[config.mk]
export PLATFORM = asap7
export DESIGN_NAME = dunpack_32x4_flat
export DESIGN_NICKNAME = d
export VERILOG_FILES = /design/src/rtl/dunpack_32x4_if.sv /design/src/rtl/dunpack_32x4.sv /design/src/flat_wrapper.sv
export SDC_FILE = /design/constraint.sdc
export NUM_CORES = 1
export LEC_CHECK = 0
export BUFFER_PORTS_ARGS = -buffer_cell BUFx4_ASAP7_75t_R
export CORE_MARGIN = 0.5
export CORE_UTILIZATION = 31
export CORNER = TC
export CTS_CLUSTER_DIAMETER = 20
export DETAILED_ROUTE_END_ITERATION = 8
export SYNTH_ARGS = -nofsm -noshare
export SYNTH_HDL_FRONTEND = slang
export SYNTH_SLANG_ARGS = --single-unit
export TNS_END_PERCENT = 5
[constraint.sdc]
# times in ps, capacitances in fF
create_clock -name sysclk -period 275 [get_ports sysclk]
set_input_delay 0 -clock sysclk [delete_from_list [all_inputs] [get_ports sysclk]]
set_output_delay 0 -clock sysclk [all_outputs]
set_load 1 [all_outputs]
[src/rtl/dunpack_32x4_if.sv]
// Word-in / byte-out stream bundle for the 32x4 unpacker.
// The slave side is the unpacker; the master side is the surrounding source/sink.
interface dunpack_32x4_if;
    logic [31:0] data_in;
    logic        data_in_valid;
    logic        data_in_ready;
    logic [7:0]  data_out;
    logic        data_out_valid;
    logic        data_out_ready;
    logic        data_out_last;

    modport master (
        output data_in, data_in_valid, data_out_ready,
        input  data_in_ready, data_out, data_out_valid, data_out_last
    );

    modport slave (
        input  data_in, data_in_valid, data_out_ready,
        output data_in_ready, data_out, data_out_valid, data_out_last
    );
endinterface

[src/rtl/dunpack_32x4.sv]
// Unpacks 32-bit words into four bytes with valid/ready on both sides.
// The next word is accepted in the same cycle its predecessor's last byte leaves, so the stream has no bubbles.
module dunpack_32x4 #(
    parameter bit MSB_FIRST = 1'b1
) (
    input  logic            sysclk,
    input  logic            sync_n,
    input  logic            clr,
    dunpack_32x4_if.slave   bus
);

    logic [31:0] r_word;
    logic [1:0]  r_idx;
    logic        r_busy;

    logic        w_idx_last;
    logic        w_out_fire;
    logic        w_in_ready;
    logic        w_in_fire;
    logic [1:0]  w_sel;

    assign w_idx_last = (r_idx == 2'd3);
    assign w_out_fire = r_busy & bus.data_out_ready;
    // Combinational through data_out_ready so the last byte and the next word share a cycle
    assign w_in_ready = ~clr & (~r_busy | (w_out_fire & w_idx_last));
    assign w_in_fire  = bus.data_in_valid & w_in_ready;
    assign w_sel      = MSB_FIRST ? (2'd3 - r_idx) : r_idx;

    assign bus.data_in_ready  = w_in_ready;
    assign bus.data_out_valid = r_busy;
    assign bus.data_out_last  = r_busy & w_idx_last;

    always_comb begin
        bus.data_out = r_word[7:0];
        case (w_sel)
            2'd0:    bus.data_out = r_word[7:0];
            2'd1:    bus.data_out = r_word[15:8];
            2'd2:    bus.data_out = r_word[23:16];
            default: bus.data_out = r_word[31:24];
        endcase
    end

    always_ff @(posedge sysclk or negedge sync_n) begin
        if (!sync_n) begin
            r_word <= '0;
            r_idx  <= '0;
            r_busy <= 1'b0;
        end else if (clr) begin
            // Word register is left intact; only the sequencing state is dropped
            r_idx  <= '0;
            r_busy <= 1'b0;
        end else if (w_in_fire) begin
            r_word <= bus.data_in;
            r_idx  <= '0;
            r_busy <= 1'b1;
        end else if (w_out_fire) begin
            if (w_idx_last) begin
                r_idx  <= '0;
                r_busy <= 1'b0;
            end else begin
                r_idx  <= r_idx + 2'd1;
            end
        end
    end

endmodule

[src/flat_wrapper.sv]
// flat-port wrapper written by rule: the top's interface ports become plain ports
module dunpack_32x4_flat 
#(
    parameter bit MSB_FIRST = 1'b1
)
  (sysclk, sync_n, clr, bus_data_in, bus_data_in_valid, bus_data_out_ready, bus_data_in_ready, bus_data_out, bus_data_out_valid, bus_data_out_last);
  dunpack_32x4_if bus_i ();
  input  logic sysclk;
  input  logic sync_n;
  input  logic clr;
  input wire logic [$bits(bus_i.data_in)-1:0] bus_data_in;
  input wire logic [$bits(bus_i.data_in_valid)-1:0] bus_data_in_valid;
  input wire logic [$bits(bus_i.data_out_ready)-1:0] bus_data_out_ready;
  output wire logic [$bits(bus_i.data_in_ready)-1:0] bus_data_in_ready;
  output wire logic [$bits(bus_i.data_out)-1:0] bus_data_out;
  output wire logic [$bits(bus_i.data_out_valid)-1:0] bus_data_out_valid;
  output wire logic [$bits(bus_i.data_out_last)-1:0] bus_data_out_last;
  assign bus_i.data_in = bus_data_in;
  assign bus_i.data_in_valid = bus_data_in_valid;
  assign bus_i.data_out_ready = bus_data_out_ready;
  assign bus_data_in_ready = bus_i.data_in_ready;
  assign bus_data_out = bus_i.data_out;
  assign bus_data_out_valid = bus_i.data_out_valid;
  assign bus_data_out_last = bus_i.data_out_last;
  dunpack_32x4 #(.MSB_FIRST(MSB_FIRST)) u_core (.sysclk(sysclk), .sync_n(sync_n), .clr(clr), .bus(bus_i));
endmodule
==> impl_metrics.ini, run 1 <==
[run_status]
outcome = finished clean

[timing]
rsz0062_at_grt = yes
period_needed_ps = 269
hold_viol = 0
timing.final.max_slew_violations = 0
hold_ws_ps = 2.75
fin_skew_ps = 4.83
max_freq_mhz = 3720
setup_violations = 0
period_share = 0.976
tightest_slew_ps = 154
slew_headroom = 0.518

[finish]
final-instance-count-excl-fill = 416
areaGrowthSynthToFinish_pct = 51.8
fin_nets = 382
mostFrequentLayoutCells = BUFx2 (81), BUFx4 (47), DFFASRHQNx1 (35), TIEHIx1 (35), NOR2x1 (27)
layout_commonest_cell = BUFx2
drive_gt1_frac = 0.578
n_antenna_cell = 0

[die]
die_h_um = 10.5
ioPinCount = 48
die-area_um2 = 110
die_x_um = 10.5
coreArea_um2 = 89.3
num_rows = 35
start_util = 0.313

[synth]
synth-simple-area-share = 0.181
async_flop_share = 1.00
synthFlopType = DFFASRHQNx1
synth_area_per_cell_um2 = 0.153
synth_area_um2 = 28.0
synth_top_area_share = 0.474
yosysSeqAreaShare = 0.474
synth_warnings = 1
synth_comb_area_leader = compound AO/OA/AOI/OAI gates
synth_cell_types = 25
synth_adder_area_share = 0
synthXorXnorAreaFrac = 0
synthCells = 183
yosysTopAreaCell = DFFASRHQNx1
synth_area_leaders = DFFASRHQNx1 (47%), AO22x2 (11%), NOR2x1 (8.4%)
synth_compound_area_frac = 0.274
yosys_register_bits = 35

[clock_network]
ctsHtreeMaxLevel = 2
clockRootBuffer = BUFx2
numCtsBuffers = 5
tritoncts = done
cts_sinks = 35
clock_latency_ps = 53
clkSlewWorstSetupHoldPaths_ps = 35
clock_path_buffers = 2

[detailed_routing]
wl_um = 610
ant_nets = 0
drt_pre_antenna_iters = 3
drc_errors = 0
route.detailed.wl_per_inst_um = 1.47
viasPerCell = 5.62
vias = 2337
drt_iter0_drc = 23

[global_routing]
overflow = 0
grt_usage = 0.0712
grt_pass1_wl_um = 1010
first_global_vias = 2197
grt_max_degree = 36

[min_path]
whs_endpoint = u_core.r_word[8]
hp-start = bus_data_in[8]
whs_path_depth = 4
hp-class = primary input to flop

[place]
dp.cells = 327
place_congestion = 0.526
dpl.hpwl_um = 417
port_buffers = 47

[worst_setup_path]
required_ps = 329
r2r_cells = 4
r2r_setup_slack_ps = 6
reg2reg_to = u_core.r_word[27]
r2r-start = u_core.r_idx[0]
criticalPathCategory = flop to flop
crit_path_max_fanout = 24
end_kind = flop
worst_setup_path_start_kind = flop
crit_arrival_ps = 322

[power]
power_frac_clock = 0.202
pwr-share-seq = 0.444
ir_drop_uv = 2380
p_int_uw = 264
p_leak_uw = 0.0316
p_sw_uw = 126
p_comb_frac = 0.353
powerDensity_nw_per_um2 = 9160
p_sw_frac = 0.323

[flow_run]
max-cap-violations = 0
==> flip-flops by register name, indices dropped and copies added (netlist names) <==
name,flops
u_core.bus.data_out_valid,1
u_core.r_word,32
u_core.r_idx,2
==> layout make-up <==
type                            count  area, um^2
Timing Repair Buffer              134        11.6
Fill cell                         512        46.8
Multi-Input combinational cell    119        12.7
Clock inverter                      3       0.233
Tie cell                           35        1.53
Tap cell                           70        2.04
Inverter                           15       0.729
Clock buffer                        5       0.365
Sequential cell                    35        13.3
==> per-stage QoR <==
stage                     setup TNS [ps]  utilization  setup WS [ps]  total power [uW]  area (um^2)
after global placement                 0        0.401           37.3               290         35.8
after floorplan                        0            -           57.9               250         29.5
after global routing               -2.01        0.476         -0.863               403         42.5
after detailed placement               0        0.401           35.8               290         35.8
final                                  0        0.476           6.49               390         42.5
after CTS                              0        0.471           1.73               390         42.0
==> cells in the mapped netlist (2+ instances only) <==
| cell | instances |
|---|---|
| OR3x1 | 9 |
| OA21x2 | 11 |
| INVx1 | 12 |
| BUFx6f | 2 |
| AO22x1 | 2 |
| NOR2x1 | 27 |
| OA211x2 | 9 |
| BUFx3 | 6 |
| AO22x2 | 22 |
| OAI21x1 | 8 |
| AO21x1 | 8 |
| AND3x1 | 2 |
| DFFASRHQNx1 | 35 |
| OR2x2 | 8 |
| INVx2 | 2 |
| NAND2x1 | 8 |
| BUFx2 | 4 |
==> worst max-delay path, stage by stage (launching register included) <==
cell and delay, ps:
DFFASRHQNx1 79, BUFx4f 39, OR4x2 78, AO22x2 45, BUFx2 19
==> power groups by stage <==
stage | clock network, uW | logic (uW) | registers [uW]
detailed placement | 0 | 113 | 177
global route | 83.3 | 145 | 174
floorplan | 0 | 75.4 | 174
CTS | 80.1 | 137 | 173
global placement | 0 | 112 | 177
finish | 78.7 | 138 | 173
==> how the worst max path moves through the flow <==
stage	from	end	slack [ps]	depth (start not counted)
after CTS	u_core.r_idx[0]	bus_data_out[5]	2	5
after detailed placement	u_core.r_idx[0]	u_core.r_word[19]	36	3
after floorplan	u_core.r_idx[0]	u_core.r_idx[1]	58	5
after global routing	u_core.r_idx[0]	bus_data_out[5]	-0.9	5
after global placement	u_core.r_idx[0]	u_core.r_word[29]	37	3
final	u_core.r_idx[0]	u_core.r_word[27]	6	4
==> timing repair <==
action	4_1_cts	5_1_grt
cloned	1	0
setup buffers	2	2
endpoints found under the setup margin	8	12
endpoints found under the hold margin	70	2
resized for setup	1	3
hold buffers	74	2
==> routing by layer <==
| metal | up-vias | part of all wire | wire [um] | track usage |
|---|---|---|---|---|
| M1 | 918 | - | - | - |
| M2 | 1284 | 0.41 | 250 | 0.168 |
| M3 | 108 | 0.49 | 301 | 0.140 |
| M4 | 27 | 0.064 | 39 | 0.0180 |
| M5 | 0 | 0.031 | 19 | 0.0210 |
| M6 | 0 | 0 | 0 | 0 |
| M7 | - | 0 | 0 | 0 |
==> kinds of logic after synthesis <==
kind of cell           after synthesis
flip-flops                          35
other                                1
buffers and inverters               28
AND/OR/NAND/NOR                     57
AO/OA/AOI/OAI                       62
Note: power is estimated with default switching activity, not from simulation.
==> inputs of run 2 (changes only) <==
==> constraint.sdc (replaced) <==
# times in ps, capacitances in fF
create_clock -name sysclk -period 250 [get_ports sysclk]
set_input_delay 0 -clock sysclk [delete_from_list [all_inputs] [get_ports sysclk]]
set_output_delay 0 -clock sysclk [all_outputs]
set_load 1 [all_outputs]
==> run 2 against run 1 <==
The run now ends with setup timing unresolved. Global-route usage grew 0.29 points. Clock skew grew 0.059 ps. Core utilization down 0.098 points. Critical path depth grew 1. Die area did not move. Final area shrank 0.21%. Final cell count down 2.4%. Worst hold slack better by 2.8 ps. Sequential cell count stayed put. Routed wire length shrank 0.49%. Critical endpoint is now bus_data_out[2]. Largest power group unchanged.
==> impl_metrics.ini, run 2 (synthesis results as in run 1) <==
[timing]
rsz0062_at_grt = yes
max_freq_mhz = 3900
hold_viol = 0
slew_headroom = 0.528
tightest_slew_ps = 151
fin_tns_setup_ps = -35.1
fin_skew_ps = 4.89
setup_violations = 8
period_needed_ps = 256
timing.final.max_slew_violations = 0
period_share = 1.02
fin_ws_ps = -6.16

[global_routing]
first_global_vias = 2272
use_m2 = 0.181
grt_max_degree = 36
top_usage_layer = M2
grt_pass1_wl_um = 1040
use_m3 = 0.145
use_m4 = 0.0177
grt_usage = 0.0741
overflow = 0

[finish]
largest-register = u_core.r_word
drive_gt1_frac = 0.565
layout_commonest_cell = BUFx2
mostFrequentLayoutCells = BUFx2 (68), BUFx4 (39), DFFASRHQNx1 (35), TIEHIx1 (35), NOR2x1 (26)
largest_reg_flops = 32
fill_cells = 514
fin_nets = 372
areaGrowthSynthToFinish_pct = 51.5
n_antenna_cell = 0

[worst_setup_path]
slowest_stage = DFFASRHQNx1
required_ps = 250
crit_top_cell = BUFx6f
end_kind = output port
cpPeakStageDelay_ps = 78
crit_arrival_ps = 256
worst-path-buf-inv = 3
criticalPathCategory = flop to output port
cp_cell_sequence = BUFx6f > BUFx6f > OA211x2 > AO21x1 > BUFx4f
worst_setup_path_start_kind = flop
crit_path_max_fanout = 4
critPathTopFamily = flip-flops

[clock_network]
tritoncts = done
numCtsBuffers = 5
clock_path_buffers = 2
clock_latency_ps = 51
clkSlewWorstSetupHoldPaths_ps = 31
cts_sinks = 35
clockRootBuffer = BUFx2
ctsHtreeMaxLevel = 2

[die]
die-area_um2 = 110
die_h_um = 10.5
ioPinCount = 48
die_x_um = 10.5
num_rows = 35
start_util = 0.313
coreArea_um2 = 89.3

[place]
dpl.hpwl_um = 426
place_congestion = 0.507
port_buffers = 47

[run_status]
violations = setup timing
outcome = finished, violations left

[power]
p_leak_uw = 0.0324
ir_drop_uv = 2690
fin_total_pwr_uw = 440
powerDensity_nw_per_um2 = 10400

[detailed_routing]
route.detailed.wl_per_inst_um = 1.50
wl_um = 607
drt_pre_antenna_iters = 3
ant_nets = 0
viasPerCell = 5.51
drt_iter0_drc = 27
vias = 2238
drc_errors = 0

[min_path]
hp-class = primary input to flop

[flow_run]
max-cap-violations = 0
-- run 2: path summary, 6_finish.rpt --
kind	start	endpoint	slack, ps	depth (start not counted)
min reg2reg	u_core.r_word[5]	u_core.r_word[5]	71	2
max in group asynchronous	sync_n	u_core.bus.data_out_valid	208	3
max	u_core.r_idx[0]	bus_data_out[2]	-6	5
max reg2reg	u_core.r_idx[0]	u_core.r_word[25]	7	3
min in group asynchronous	sync_n	u_core.r_word[28]	8	3
min	bus_data_in[21]	u_core.r_word[21]	5	4
-- run 2: stage by stage --
step           worst slack (ps)  hold slack [ps]  utilization  instance area, um^2  instances
6_report                  -6.16             5.50        0.475                 42.4        406
3_5_place_dp               12.6             20.3        0.402                 35.9        329
3_3_place_gp               14.7             19.5        0.402                 35.9        329
4_1_cts                   -7.45             3.96        0.474                 42.3        406
2_1_floorplan              32.9            -21.2            -                 29.5        217
5_1_grt                   -16.2             1.88        0.475                 42.4        406
-- run 2: power by group --
group / total (uW) / switching (uW) / internal (uW)
combinational: 146 / 56.6 / 89.5
clock: 103 / 52.5 / 50.9
sequential: 190 / 20.5 / 170
total: 440 / 130 / 310
-- run 2: per-layer routing --
layer	share of wire	routed length, um
M2	0.43	261
M3	0.49	295
M4	0.058	35
M5	0.025	15
M6	0	0
M7	0	0
-- run 2: area by class of cell --
type,instances,area [um^2],area share
Timing Repair Buffer,124,11.3,0.266
Tap cell,70,2.04,0.0481
Clock buffer,8,0.787,0.0186
Multi-Input combinational cell,119,12.8,0.302
Inverter,15,0.714,0.0168
Tie cell,35,1.53,0.0361
Sequential cell,35,13.3,0.313
-- run 2: worst reg2reg max path, delay by kind of cell, from the launching register on --
kind / cells / stage delay, ps
AO/OA/AOI/OAI: 1 / 48
buffers and inverters: 1 / 35
flip-flops: 1 / 78
AND/OR/NAND/NOR: 1 / 79
-- run 2: repair_timing --
action                                  4_1_cts  5_1_grt
hold buffers                                 62        0
endpoints found under the setup margin        9       21
setup buffers                                 6        0
cloned                                        2        0
gates resized for setup                      18        2
hold endpoints to repair                     70        0
pin swaps                                     7        2
==> inputs of run 3 (changes only) <==
--- a/config.mk
+++ b/config.mk
@@ -11,6 +11,8 @@
 export CORNER = TC
 export CTS_CLUSTER_DIAMETER = 20
 export DETAILED_ROUTE_END_ITERATION = 8
+export HOLD_SLACK_MARGIN = 10.0
+export REMOVE_ABC_BUFFERS = 1
 export SYNTH_ARGS = -nofsm -noshare
 export SYNTH_HDL_FRONTEND = slang
 export SYNTH_SLANG_ARGS = --single-unit
==> run 3 against run 2 <==
The run still ends with setup timing unresolved. Core utilization rose by 2.9 points. Sequential cell count did not move. Final cell count rose by 9.1%. Fmax fell by 0.10%. Non-clock buffer count rose by 38. Routed wire length rose by 9.7%. Power rose by 2.2%. Clock power barely moved. Sequential share of layout area fell by 1.8 points.
==> impl_metrics.ini, run 3 (synthesis results as in run 1) <==
[timing]
slew_headroom = 0.482
rsz0062_at_grt = yes
fin_ws_ps = -6.42
period_share = 1.03
max_freq_mhz = 3900
timing.final.max_slew_violations = 0
setup_violations = 8
fin_skew_ps = 5.26
period_needed_ps = 256
tightest_slew_ps = 166
hold_viol = 0

[clock_network]
clockRootBuffer = BUFx2
clock_path_buffers = 2
clkSlewWorstSetupHoldPaths_ps = 33
ctsHtreeMaxLevel = 2
clock_latency_ps = 52
numCtsBuffers = 5
tritoncts = done
cts_sinks = 35

[min_path]
hp-start = bus_data_out_ready
whs_endpoint = u_core.r_idx[1]
whs_path_depth = 4
hp-class = primary input to flop

[worst_setup_path]
worst_setup_path_start_kind = flop
r2r_cells = 4
reg2reg_to = u_core.r_word[10]
end_kind = output port
crit_arrival_ps = 256
slowest_stage = DFFASRHQNx1
r2r_setup_slack_ps = 2
crit_path_max_fanout = 6
required_ps = 250
r2r-start = u_core.r_idx[1]
crit_top_cell = BUFx6f
cpPeakStageDelay_ps = 65
criticalPathCategory = flop to output port
cp_cell_sequence = BUFx6f > BUFx12f > BUFx6f > OA211x2 > AO21x1 > BUFx4f

[die]
num_rows = 35
die-area_um2 = 110
ioPinCount = 48
die_x_um = 10.5
start_util = 0.313
die_h_um = 10.5
coreArea_um2 = 89.3

[power]
pwr-share-seq = 0.421
powerDensity_nw_per_um2 = 9980
p_comb_frac = 0.343
ir_drop_uv = 2740
p_sw_frac = 0.296
power_frac_clock = 0.236
p_int_uw = 317
p_sw_uw = 133
p_leak_uw = 0.0350

[detailed_routing]
drc_errors = 0
route.detailed.wl_per_inst_um = 1.50
viasPerCell = 5.58
drt_iter0_drc = 19
vias = 2474
wl_um = 666
ant_nets = 0
drt_pre_antenna_iters = 2

[place]
place_congestion = 0.524
dpl.hpwl_um = 410
dp.cells = 332
placed_cell_area_um2 = 36.1
post-place-ws_ps = 26.4
port_buffers = 47

[run_status]
violations = setup timing
outcome = finished, violations left

[finish]
final-instance-count-excl-fill = 443
fin_nets = 410
areaGrowthSynthToFinish_pct = 60.9
n_antenna_cell = 0
final_area_um2 = 45.0
layout_commonest_cell = BUFx2
drive_gt1_frac = 0.609
largest-register = u_core.r_word
fill_cells = 500
mostFrequentLayoutCells = BUFx2 (104), BUFx4 (43), DFFASRHQNx1 (35), TIEHIx1 (35), NOR2x1 (27)
largest_reg_flops = 32

[global_routing]
grt_max_degree = 36
grt_usage = 0.0785
first_global_vias = 2497
grt_pass1_wl_um = 1110
overflow = 0

[flow_run]
max-cap-violations = 0
-- run 3: changes by cell type in the layout (fill, tap and decap cells not counted), sizes merged --
cell | previous run | this run
BUF | 132 | 169
-- run 3: layout make-up --
| type | instances | area [um^2] | share of cell area |
|---|---|---|---|
| well taps | 70 | 2.04 | 0.0453 |
| repair buffers | 162 | 14.0 | 0.310 |
| multi-input cells | 119 | 12.7 | 0.283 |
| clock buffers | 7 | 0.744 | 0.0165 |
| tie cells | 35 | 1.53 | 0.0340 |
| flip-flops and latches | 35 | 13.3 | 0.295 |
| inverters | 15 | 0.744 | 0.0165 |
-- run 3: critical path, delay by kind of cell, from the launching register on --
kind / cells / cell delay (ps)
buffers and inverters: 4 / 82
AO/OA/AOI/OAI: 2 / 55
flip-flops: 1 / 65
-- run 3: layer usage --
metal | GRT usage | share of wire | vias to the layer above | wire (um)
M1 | - | - | 973 | -
M2 | 0.169 | 0.38 | 1347 | 251
M3 | 0.171 | 0.53 | 124 | 351
M4 | 0.0243 | 0.072 | 30 | 48
M5 | 0.0153 | 0.023 | 0 | 15
M6 | 0 | 0 | 0 | 0
M7 | 0 | 0 | - | 0
-- run 3: power by group through the flow --
stage / logic [uW] / clock network (uW) / registers [uW]
finish: 154 / 106 / 189
global route: 162 / 110 / 191
CTS: 153 / 106 / 189
detailed placement: 124 / 0 / 194
global placement: 123 / 0 / 194
floorplan: 78.4 / 0 / 193
-- run 3: worst max-delay path by stage --
stage                    start          endpoint  slack (ps)  cells past startpoint
3_3_place_gp   u_core.r_idx[0]   u_core.r_idx[1]          24                      5
3_5_place_dp   u_core.r_idx[0]   u_core.r_idx[1]          26                      5
2_1_floorplan  u_core.r_idx[0]  u_core.r_word[0]         -95                      3
6_report       u_core.r_idx[0]   bus_data_out[2]          -6                      6
5_1_grt        u_core.r_idx[0]   bus_data_out[7]         -16                      6
4_1_cts        u_core.r_idx[0]   bus_data_out[2]          -6                      6
-- run 3: through the flow --
stage               total power, uW   util  hold slack (ps)  TNS [ps]
CTS                             448  0.502             10.3     -40.4
detailed placement              318  0.404             20.0         0
floorplan                       271      -            -21.2     -3077
global placement                317  0.404             19.9         0
global route                    463  0.504             13.1      -115
finish                          450  0.504             15.5     -46.3
-- run 3: repair_timing --
item                                    4_1_cts  5_1_grt
gates resized for setup                      16        2
pin swaps                                     6        3
endpoints found under the hold margin        70        2
endpoints found under the setup margin        8       17
gates cloned                                  2        0
hold buffers                                 96        2
setup buffers                                 5        0
